[config.mk]
export PLATFORM = asap7
export DESIGN_NAME = regfile_ctrl_flat
export DESIGN_NICKNAME = d
export VERILOG_FILES = /design/src/rtl/rf_pkg.sv /design/src/rtl/regfile_ctrl_if.sv /design/src/rtl/regfile_mem.sv /design/src/rtl/regfile_ctrl.sv /design/src/flat_wrapper.sv
export SDC_FILE = /design/constraint.sdc
export NUM_CORES = 2
export LEC_CHECK = 0
export BUFFER_PORTS_ARGS = -buffer_cell BUFx2_ASAP7_75t_R
export CORE_AREA = 1.5 1.5 45.5 45.7
export CORNER = WC
export DETAILED_ROUTE_END_ITERATION = 8
export DIE_AREA = 0 0 47 47.2
export PLACE_DENSITY = 0.63
export SLEW_MARGIN = 0
export SYNTH_ARGS = -nofsm -noshare
export SYNTH_HDL_FRONTEND = slang
export SYNTH_HIERARCHICAL = 1
export SYNTH_MINIMUM_KEEP_SIZE = 0
export SYNTH_SLANG_ARGS = --single-unit
[constraint.sdc]
# times in ps, capacitances in fF
create_clock -name clk_i -period 801 [get_ports clk_i]
set_clock_uncertainty 20 [all_clocks]
set_input_delay 80.1 -clock clk_i [delete_from_list [all_inputs] [get_ports clk_i]]
set_output_delay 80.1 -clock clk_i [all_outputs]
set_load 1 [all_outputs]
[src/rtl/rf_pkg.sv]
// Shared types and default sizing for the register file controller.
//   rf_state_e  : controller state (RF_CLEAR sweeping zeros, RF_IDLE normal)
//   RF_DATA_W   : default register width
//   RF_ADDR_W   : default address width (depth = 2**RF_ADDR_W)
//   RF_ZERO_REG : default hardwired-zero register index
package rf_pkg;

  typedef enum logic [0:0] {
    RF_CLEAR = 1'b0,
    RF_IDLE  = 1'b1
  } rf_state_e;

  localparam int RF_DATA_W   = 32;
  localparam int RF_ADDR_W   = 5;
  localparam int RF_ZERO_REG = 31;

endpackage

[src/rtl/regfile_ctrl_if.sv]
// Decode/writeback-side bus of the register file.
//   ra_i, rb_i, rc_i : read 1 / read 2 / write (and alternate read 2) addresses
//   ra2sel_i         : read port 2 address select (1 = rc_i, 0 = rb_i)
//   werf_i, wd_i     : write enable and data
//   clr_i            : full clear request
//   rd1_o, rd2_o     : combinational read data
//   busy_o           : clear sweep running
//
// Write handshake: werf_i is a request that is accepted at a rising edge only
// when busy_o is 0 at that edge; while busy_o is 1 the request is dropped
// (no queueing, no error), so the producer must hold off until busy_o is 0.
// clr_i is accepted only when busy_o is 0 and is ignored otherwise.
interface regfile_ctrl_if
  import rf_pkg::*;
#(
  parameter int DATA_W = RF_DATA_W,
  parameter int ADDR_W = RF_ADDR_W
);
  logic [ADDR_W-1:0] ra_i;
  logic [ADDR_W-1:0] rb_i;
  logic [ADDR_W-1:0] rc_i;
  logic              ra2sel_i;
  logic              werf_i;
  logic [DATA_W-1:0] wd_i;
  logic              clr_i;
  logic [DATA_W-1:0] rd1_o;
  logic [DATA_W-1:0] rd2_o;
  logic              busy_o;

  modport master (
    output ra_i, rb_i, rc_i, ra2sel_i, werf_i, wd_i, clr_i,
    input  rd1_o, rd2_o, busy_o
  );

  modport slave (
    input  ra_i, rb_i, rc_i, ra2sel_i, werf_i, wd_i, clr_i,
    output rd1_o, rd2_o, busy_o
  );
endinterface

[src/rtl/regfile_mem.sv]
// Register storage: one synchronous write port, two asynchronous read ports.
// No reset so the array maps onto distributed RAM; the controller zeroes it.
//   clk_i              : clock
//   we_i/waddr_i/wdata_i : write port
//   raddr1_i/rdata1_o  : read port 1
//   raddr2_i/rdata2_o  : read port 2
module regfile_mem #(
  parameter int DATA_W = 32,
  parameter int ADDR_W = 5
) (
  input  logic              clk_i,
  input  logic              we_i,
  input  logic [ADDR_W-1:0] waddr_i,
  input  logic [DATA_W-1:0] wdata_i,
  input  logic [ADDR_W-1:0] raddr1_i,
  input  logic [ADDR_W-1:0] raddr2_i,
  output logic [DATA_W-1:0] rdata1_o,
  output logic [DATA_W-1:0] rdata2_o
);
  logic [DATA_W-1:0] mem [2**ADDR_W];

  always_ff @(posedge clk_i) begin
    if (we_i) mem[waddr_i] <= wdata_i;
  end

  assign rdata1_o = mem[raddr1_i];
  assign rdata2_o = mem[raddr2_i];
endmodule

[src/rtl/regfile_ctrl.sv]
// Register file controller: clear-sweep FSM, write muxing, zero-register
// masking and optional write-to-read bypass around regfile_mem.
//   clk_i   : clock, rising edge
//   rst_n_i : asynchronous active-low reset (restarts the clear sweep)
//   bus     : decode/writeback bus (regfile_ctrl_if.slave)
//   state_o : current controller state for observation
module regfile_ctrl
  import rf_pkg::*;
#(
  parameter int DATA_W   = RF_DATA_W,
  parameter int ADDR_W   = RF_ADDR_W,
  parameter int ZERO_REG = RF_ZERO_REG,
  parameter int BYPASS   = 1
) (
  input  logic             clk_i,
  input  logic             rst_n_i,
  regfile_ctrl_if.slave    bus,
  output rf_state_e        state_o
);
  if (ZERO_REG < 0 || ZERO_REG >= (2**ADDR_W)) begin : g_zero_reg_check
    $error("regfile_ctrl: ZERO_REG must lie in 0 .. 2**ADDR_W-1");
  end

  localparam logic [0:0]        S_CLEAR   = RF_CLEAR;
  localparam logic [0:0]        S_IDLE    = RF_IDLE;
  localparam logic [ADDR_W-1:0] ZERO_ADDR = ADDR_W'(ZERO_REG);

  logic [0:0]        state_q;
  logic [ADDR_W-1:0] clr_idx_q;
  logic              busy;
  logic [ADDR_W-1:0] ra2;

  logic              mem_we;
  logic [ADDR_W-1:0] mem_waddr;
  logic [DATA_W-1:0] mem_wdata;
  logic [DATA_W-1:0] mem_rd1;
  logic [DATA_W-1:0] mem_rd2;

  // The sweep ends by comparing the index against all-ones; the index then
  // wraps back to 0 on its own, which is also the start value for a new sweep.
  always_ff @(posedge clk_i or negedge rst_n_i) begin
    if (!rst_n_i) begin
      state_q   <= S_CLEAR;
      clr_idx_q <= '0;
    end else begin
      case (state_q)
        S_CLEAR: begin
          clr_idx_q <= clr_idx_q + 1'b1;
          if (clr_idx_q == '1) state_q <= S_IDLE;
        end
        default: begin
          if (bus.clr_i) begin
            state_q   <= S_CLEAR;
            clr_idx_q <= '0;
          end
        end
      endcase
    end
  end

  assign busy    = (state_q == S_CLEAR);
  assign state_o = rf_state_e'(state_q);
  assign ra2     = bus.ra2sel_i ? bus.rc_i : bus.rb_i;

  // The sweep owns the write port while busy; normal writes are dropped then.
  always_comb begin
    mem_we    = 1'b0;
    mem_waddr = bus.rc_i;
    mem_wdata = bus.wd_i;
    if (busy) begin
      mem_we    = 1'b1;
      mem_waddr = clr_idx_q;
      mem_wdata = '0;
    end else if (bus.werf_i && (bus.rc_i != ZERO_ADDR)) begin
      mem_we    = 1'b1;
    end
  end

  regfile_mem #(
    .DATA_W (DATA_W),
    .ADDR_W (ADDR_W)
  ) u_mem (
    .clk_i    (clk_i),
    .we_i     (mem_we),
    .waddr_i  (mem_waddr),
    .wdata_i  (mem_wdata),
    .raddr1_i (bus.ra_i),
    .raddr2_i (ra2),
    .rdata1_o (mem_rd1),
    .rdata2_o (mem_rd2)
  );

  // Read priority per port: busy, zero register, bypass, array.
  always_comb begin
    bus.rd1_o = mem_rd1;
    if (busy || bus.ra_i == ZERO_ADDR) begin
      bus.rd1_o = '0;
    end else if (BYPASS != 0 && bus.werf_i && bus.rc_i == bus.ra_i) begin
      bus.rd1_o = bus.wd_i;
    end
  end

  always_comb begin
    bus.rd2_o = mem_rd2;
    if (busy || ra2 == ZERO_ADDR) begin
      bus.rd2_o = '0;
    end else if (BYPASS != 0 && bus.werf_i && bus.rc_i == ra2) begin
      bus.rd2_o = bus.wd_i;
    end
  end

  assign bus.busy_o = busy;
endmodule

[src/flat_wrapper.sv]
// flat-port wrapper written by rule: the top's interface ports become plain ports
module regfile_ctrl_flat import rf_pkg::*;
#(
  parameter int DATA_W   = RF_DATA_W,
  parameter int ADDR_W   = RF_ADDR_W,
  parameter int ZERO_REG = RF_ZERO_REG,
  parameter int BYPASS   = 1
)
  (clk_i, rst_n_i, state_o, bus_ra_i, bus_rb_i, bus_rc_i, bus_ra2sel_i, bus_werf_i, bus_wd_i, bus_clr_i, bus_rd1_o, bus_rd2_o, bus_busy_o);
  regfile_ctrl_if #(.DATA_W(DATA_W), .ADDR_W(ADDR_W)) bus_i ();
  input  logic clk_i;
  input  logic rst_n_i;
  output rf_state_e state_o;
  input wire logic [$bits(bus_i.ra_i)-1:0] bus_ra_i;
  input wire logic [$bits(bus_i.rb_i)-1:0] bus_rb_i;
  input wire logic [$bits(bus_i.rc_i)-1:0] bus_rc_i;
  input wire logic [$bits(bus_i.ra2sel_i)-1:0] bus_ra2sel_i;
  input wire logic [$bits(bus_i.werf_i)-1:0] bus_werf_i;
  input wire logic [$bits(bus_i.wd_i)-1:0] bus_wd_i;
  input wire logic [$bits(bus_i.clr_i)-1:0] bus_clr_i;
  output wire logic [$bits(bus_i.rd1_o)-1:0] bus_rd1_o;
  output wire logic [$bits(bus_i.rd2_o)-1:0] bus_rd2_o;
  output wire logic [$bits(bus_i.busy_o)-1:0] bus_busy_o;
  assign bus_i.ra_i = bus_ra_i;
  assign bus_i.rb_i = bus_rb_i;
  assign bus_i.rc_i = bus_rc_i;
  assign bus_i.ra2sel_i = bus_ra2sel_i;
  assign bus_i.werf_i = bus_werf_i;
  assign bus_i.wd_i = bus_wd_i;
  assign bus_i.clr_i = bus_clr_i;
  assign bus_rd1_o = bus_i.rd1_o;
  assign bus_rd2_o = bus_i.rd2_o;
  assign bus_busy_o = bus_i.busy_o;
  regfile_ctrl #(.DATA_W(DATA_W), .ADDR_W(ADDR_W), .ZERO_REG(ZERO_REG), .BYPASS(BYPASS)) u_core (.clk_i(clk_i), .rst_n_i(rst_n_i), .bus(bus_i), .state_o(state_o));
endmodule
# [Yosys cells after proc, flatten, opt, wreduce, memory -nomap -nowiden]
# Memory sizes are Yosys's and may differ from the RTL's.
# Cells that the tools add are included.
[op_classes] magnitude_cmp=0 bitwise_logic=1 n_eq_ne=7 add_sub_neg=1 shifts=0 div_mod_pow=0 reduce_logical=5 n_mux=16 mul=0
[op_table] op="$mux 32" n=5
[op_table] op="$mux 5" n=4
[op_table] op="$eq 5x5->1 const B" n=3
[op_table] op="$eq 5x5->1" n=2
[op_table] op="$mux 1" n=7
[op_table] op="$add 5x1->5 const B" n=1
[op_table] op="$ne 5x5->1 const B" n=1
[op_table] op="$logic_and 1x1->1" n=3
[op_table] op="$logic_or 1x1->1" n=2
[op_table] op="$ne 2x2->1 const B" n=1
[op_table] op="$not 1->1" n=1
[word_totals] rom_bits=0 inputBits=52 ram_bits=1024 mem_count=1 out_inout_bits=66 latch_bits=0 word_cells=33 reg_bits=6
[mem_list] memory="u_core.u_mem.mem" depth=32 width=32 rd=2 rd_clocked_by_memory_dff=0 write_ports=1 line="regfile_mem.sv:20" rtl="logic [DATA_W-1:0] mem [2**ADDR_W];"

# [Depth between registers and ports, before layout]
[depth] depth_word=6 mapped_depth=15 depth_no_buf=10

# [Cells and area by module]
# Netlist, hierarchy kept.
[by_module_without_submodules] module="regfile_mem" instances=1 seq_area_each_um2=298.598 area_each_um2=831.352 cells_per_inst=6961
[by_module_without_submodules] module="regfile_ctrl" instances=1 seq_area_each_um2=2.274 area_each_um2=33.563 cells_per_inst=345

# [Least setup slack after synthesis]
# No wires, ideal clock.
[synth_path] path_kind="reg-to-reg" from="register u_core.state_q, in the netlist u_core/state_o" to="memory u_core.u_mem.mem[9][20]" setup_ps=28.3 n_path_buf=5 arrival_time_ps=629.4 period_less_slack_ps=677.8 slack_ps=123.2 required_time_ps=752.7 stages_incl_launch_ff=14 cell_sequence="DFFASRHQNx1 INVx1 BUFx2 BUFx2 NAND2x1 OAI21x1 BUFx2 INVx1 OR3x1 OR2x2 BUFx3 BUFx2 NAND2x1 OA21x2"
[synth_between] elab_cells_between_ends=5 classes_between="5 x mux"
[synth_lines] item="start: declaration" line="regfile_ctrl.sv:28" rtl="logic [0:0] state_q;"
[synth_lines] item="start signal: assignment" line="regfile_ctrl.sv:43" rtl="state_q <= S_CLEAR;"
[synth_lines] item="start signal: assignment" line="regfile_ctrl.sv:49" rtl="if (clr_idx_q == '1) state_q <= S_IDLE;"
[synth_lines] item="start signal: assignment" line="regfile_ctrl.sv:53" rtl="state_q <= S_CLEAR;"
[synth_lines] item="$mux 5" line="regfile_ctrl.sv:70" rtl="if (busy) begin"
[synth_lines] item="named net u_core.mem_waddr[3]" line="regfile_ctrl.sv:34" rtl="logic [ADDR_W-1:0] mem_waddr;"
[synth_lines] item="end: declaration" line="regfile_mem.sv:20"
# The timed path passes the listed nets, and every way through them passes these cells.

# [Final worst setup path]
[layout_path] from="input bus_rc_i[0]" to="output bus_rd2_o[22]"
[layout_between] elab_cells_between_ends=8 classes_between="2 x eq/ne; 3 x mux; 2 x reduce/logical; 1 x memory"
[layout_lines] item="start: declaration" line="flat_wrapper.sv:16" rtl="input wire logic [$bits(bus_i.rc_i)-1:0] bus_rc_i;"
[layout_lines] item="$mux 5" line="regfile_ctrl.sv:63" rtl="assign ra2 = bus.ra2sel_i ? bus.rc_i : bus.rb_i;"
[layout_lines] item="named net u_core.ra2[0]" line="regfile_ctrl.sv:31" rtl="logic [ADDR_W-1:0] ra2;"
[layout_lines] item="$mem_v2 32x32"
[layout_lines] item="named net u_core.mem_rd2[22]" line="regfile_ctrl.sv:37" rtl="logic [DATA_W-1:0] mem_rd2;"
[layout_lines] item="$mux 32" line="regfile_ctrl.sv:107" rtl="end else if (BYPASS != 0 && bus.werf_i && bus.rc_i == ra2) begin"
[layout_lines] item="$mux 32" line="regfile_ctrl.sv:105" rtl="if (busy || ra2 == ZERO_ADDR) begin"
[layout_lines] item="end: declaration" line="flat_wrapper.sv:22" rtl="output wire logic [$bits(bus_i.rd2_o)-1:0] bus_rd2_o;"
# The timed path passes the listed nets, and every way through them passes these cells.

==> impl_metrics.tcl <==
set metrics [dict create \
    max_freq_mhz 1250 \
    slew_headroom_pct 18.2 \
    full_die_area_um2 2220 \
    min_path_type "in -> reg" \
    fp.dieW_um 47 \
    postCtsSetupBuffers 0 \
    static-leakage-power_nw 10700 \
    areaGrowthSynthToFinish_pct 3.39 \
    crit_fanout 46 \
    core_um2 1930 \
    io_pins 118 \
    dp_slack_ps 29.2 \
    worst-endpoint-required_ps 701 \
    wl_um 27000 \
    hold_end "u_core/u_mem/mem[19][31]" \
    synth_top_area_share_pct 34.5 \
    timing.critical_path.from "bus_rc_i[0]" \
    grt_setup_unrepaired "no" \
    clkSlewWorstSetupHoldPaths_ps 24 \
    cellPowerDensity_nw_per_um2 7200 \
    dp.final_hpwl_um 16600 \
    hold_depth 3 \
    route.vias.total 68900 \
    max-cap-violations 0 \
    initialDrtViolationCount 2124 \
    grt_overflow 0 \
    outcome "completed" \
    ys_async_sr_fraction_pct 0.583 \
    postSynthRegisterBits 1030 \
    r2r_slack_ps 68 \
    netlist.top_cell.by_area "DFFHQNx1" \
    tightest_slew_ps 262 \
    ratio_of_cells_with_drive_above_1_in_the_final_layout_pct 27.0 \
    setup_slack_ps 2.37 \
    grt_start_max_net_pins 67 \
    core.rowCount 163 \
    critical_path.endpoint_type "output port" \
    antenna_left 0 \
    tritoncts "done" \
    reg2reg_depth 9 \
    postSynthCellCount 7306 \
    timing.final.hold_violations 0 \
    final_min_period_over_clock_period_pct 99.7 \
    critical_r2r_launch "u_core/state_o" \
    track_usage_pct 13.9 \
    dp_cells 7422 \
    synth.distinct_cells 34 \
    finish.utilization_pct 46.2 \
    synth.avg_cell_area_um2 0.118 \
    place_congestion 0.599 \
    cell_area_after_technology_mapping_um2 865 \
    final_common_cell "NAND2x1" \
    wl_per_cell_um 3.58 \
    setup_viol 0 \
    fin_setup_tns_ps 0 \
    yosysWarnings 34 \
    nNetsFinal 7137 \
    crit_arrival_ps 699 \
    drtPass1Iterations 5 \
    grt_pass1_wl_um 37200 \
    holdCritStartpoint "bus_wd_i[31]" \
    initial_core_util_pct 44.7 \
    clkLatencyLatePin_ps 138 \
    critical_path.reg2reg.endpoint "u_core/u_mem/mem[20][16]" \
    finish.cell_count_without_fillers 7542 \
    cts.path.max_buffers 3 \
    n_fill_cell 9734 \
    cts-root-buf "BUFx16f" \
    route.detailed.drc 0 \
    timing_worst_setup_path_type "in -> out" \
    floorplan.die.height_um 47.2 \
    clkSinkCount 1030 \
    synth_top_flop_cell "DFFHQNx1" \
    via_per_inst 9.13 \
    power.ir.vdd_worst_uv 3520 \
    grt_pass1_vias 56900 \
    synth_area_leaders "DFFHQNx1, NAND2x1, OA211x2, AO21x1, NOR2x1" \
    numCtsBuffers 60 \
    antenna_cells_inserted 0 \
    period_needed_ps 799 \
    numPortBuffers 117 \
    layout_common_cells "NAND2x1, DFFHQNx1, AO21x1" \
    report.final.slew_viol_count 0 \
    synth.yosys.seq_area_share_pct 34.8 \
    htree_levels 2 \
    crit_path_start_kind "primary input" \
]
[state kept, by name, indices dropped and copies added (netlist names)]
register	flops
u_core/clr_idx_q	5
u_core/u_mem/mem	1024
u_core/state_o	1
[critical path, cell delays in order]
cell and delay (ps):
BUFx2 36, AND2x2 38, AOI21x1 40, INVx4 44, AND2x2 52, BUFx6f 47
OA211x2 99, OR4x1 57, AO221x1 47, AND3x1 43, AO21x1 40, BUFx2 31
[how the worst max path moves through the flow]
stage	slack [ps]	cells after the start	endpoint
2_1_floorplan	123	13	u_core/u_mem/mem[9][20]
3_3_place_gp	27	14	bus_rd2_o[15]
3_5_place_dp	29	14	bus_rd2_o[15]
4_1_cts	22	6	bus_rd2_o[0]
5_1_grt	2	14	bus_rd2_o[11]
6_report	2	12	bus_rd2_o[22]
[cells by family (layout without fill, tap and decap cells)]
logic type / Yosys count / count (layout) / synth area share [%]
buffers and inverters: 1266 / 1089 / 9.70
DFF: 1030 / 1030 / 34.8
xor gates and xnor gates: 8 / 8 / 0.148
AOI/OAI and AO/OA: 2244 / 2244 / 27.1
other: 1 / 6 / 0.00506
and+or+nand+nor: 2757 / 2757 / 28.2
[report_power, final]
group | switching, mW | total, mW | internal (mW)
registers | 0.527 | 2.79 | 2.26
logic | 1.23 | 2.49 | 1.26
clock network | 0.454 | 1.16 | 0.710
total | 2.21 | 6.44 | 4.22
[per-stage QoR]
stage | instance area [µm²] | hold WS (ps) | power (mW)
final | 894 | 14.6 | 6.44
after global routing | 894 | 8.15 | 6.61
after CTS | 894 | 0.317 | 6.41
after detailed placement | 859 | 59.6 | 5.27
after global placement | 859 | 59.0 | 5.25
after floorplan | 865 | 31.9 | 4.90
[synthesized netlist by cell type (8+ instances only)]
cell type	n
BUFx6f	26
NAND2x1	1227
BUFx3	147
AO221x1	50
OR3x1	228
OA21x2	189
INVx1	514
OAI21x1	8
BUFx4f	12
BUFx2	554
AND4x1	51
NOR2x1	789
AO33x2	94
OR4x1	131
BUFx12f	11
DFFHQNx1	1024
AO21x1	993
AND2x2	158
OA211x2	887
AND3x1	162
AOI22x1	15
[what timing repair did]
item,4_1_cts,5_1_grt
gates resized for setup,0,1
setup endpoints to repair,0,2
hold endpoints to repair,18,0
hold buffers,9,0
[routing by layer]
layer / wire, µm / up-vias / track usage, %
M1: - / 24600 / -
M2: 9890 / 38300 / 33.7
M3: 12600 / 5553 / 27.9
M4: 3770 / 479 / 3.90
M5: 660 / 4 / 2.11
M6: 0 / 2 / 0
M7: 0 / - / 0
[cell type report]
class | count | area (µm²) | area share [%]
Clock buffer | 95 | 32.1 | 3.59
Clock inverter | 16 | 2.22 | 0.248
Inverter | 516 | 23.0 | 2.57
Multi-Input combinational cell | 5009 | 480 | 53.7
Sequential cell | 1030 | 301 | 33.6
Tap cell | 408 | 11.9 | 1.33
Tie cell | 6 | 0.262 | 0.0293
Timing Repair Buffer | 462 | 43.8 | 4.90
Power figures use the tool's default switching activity.
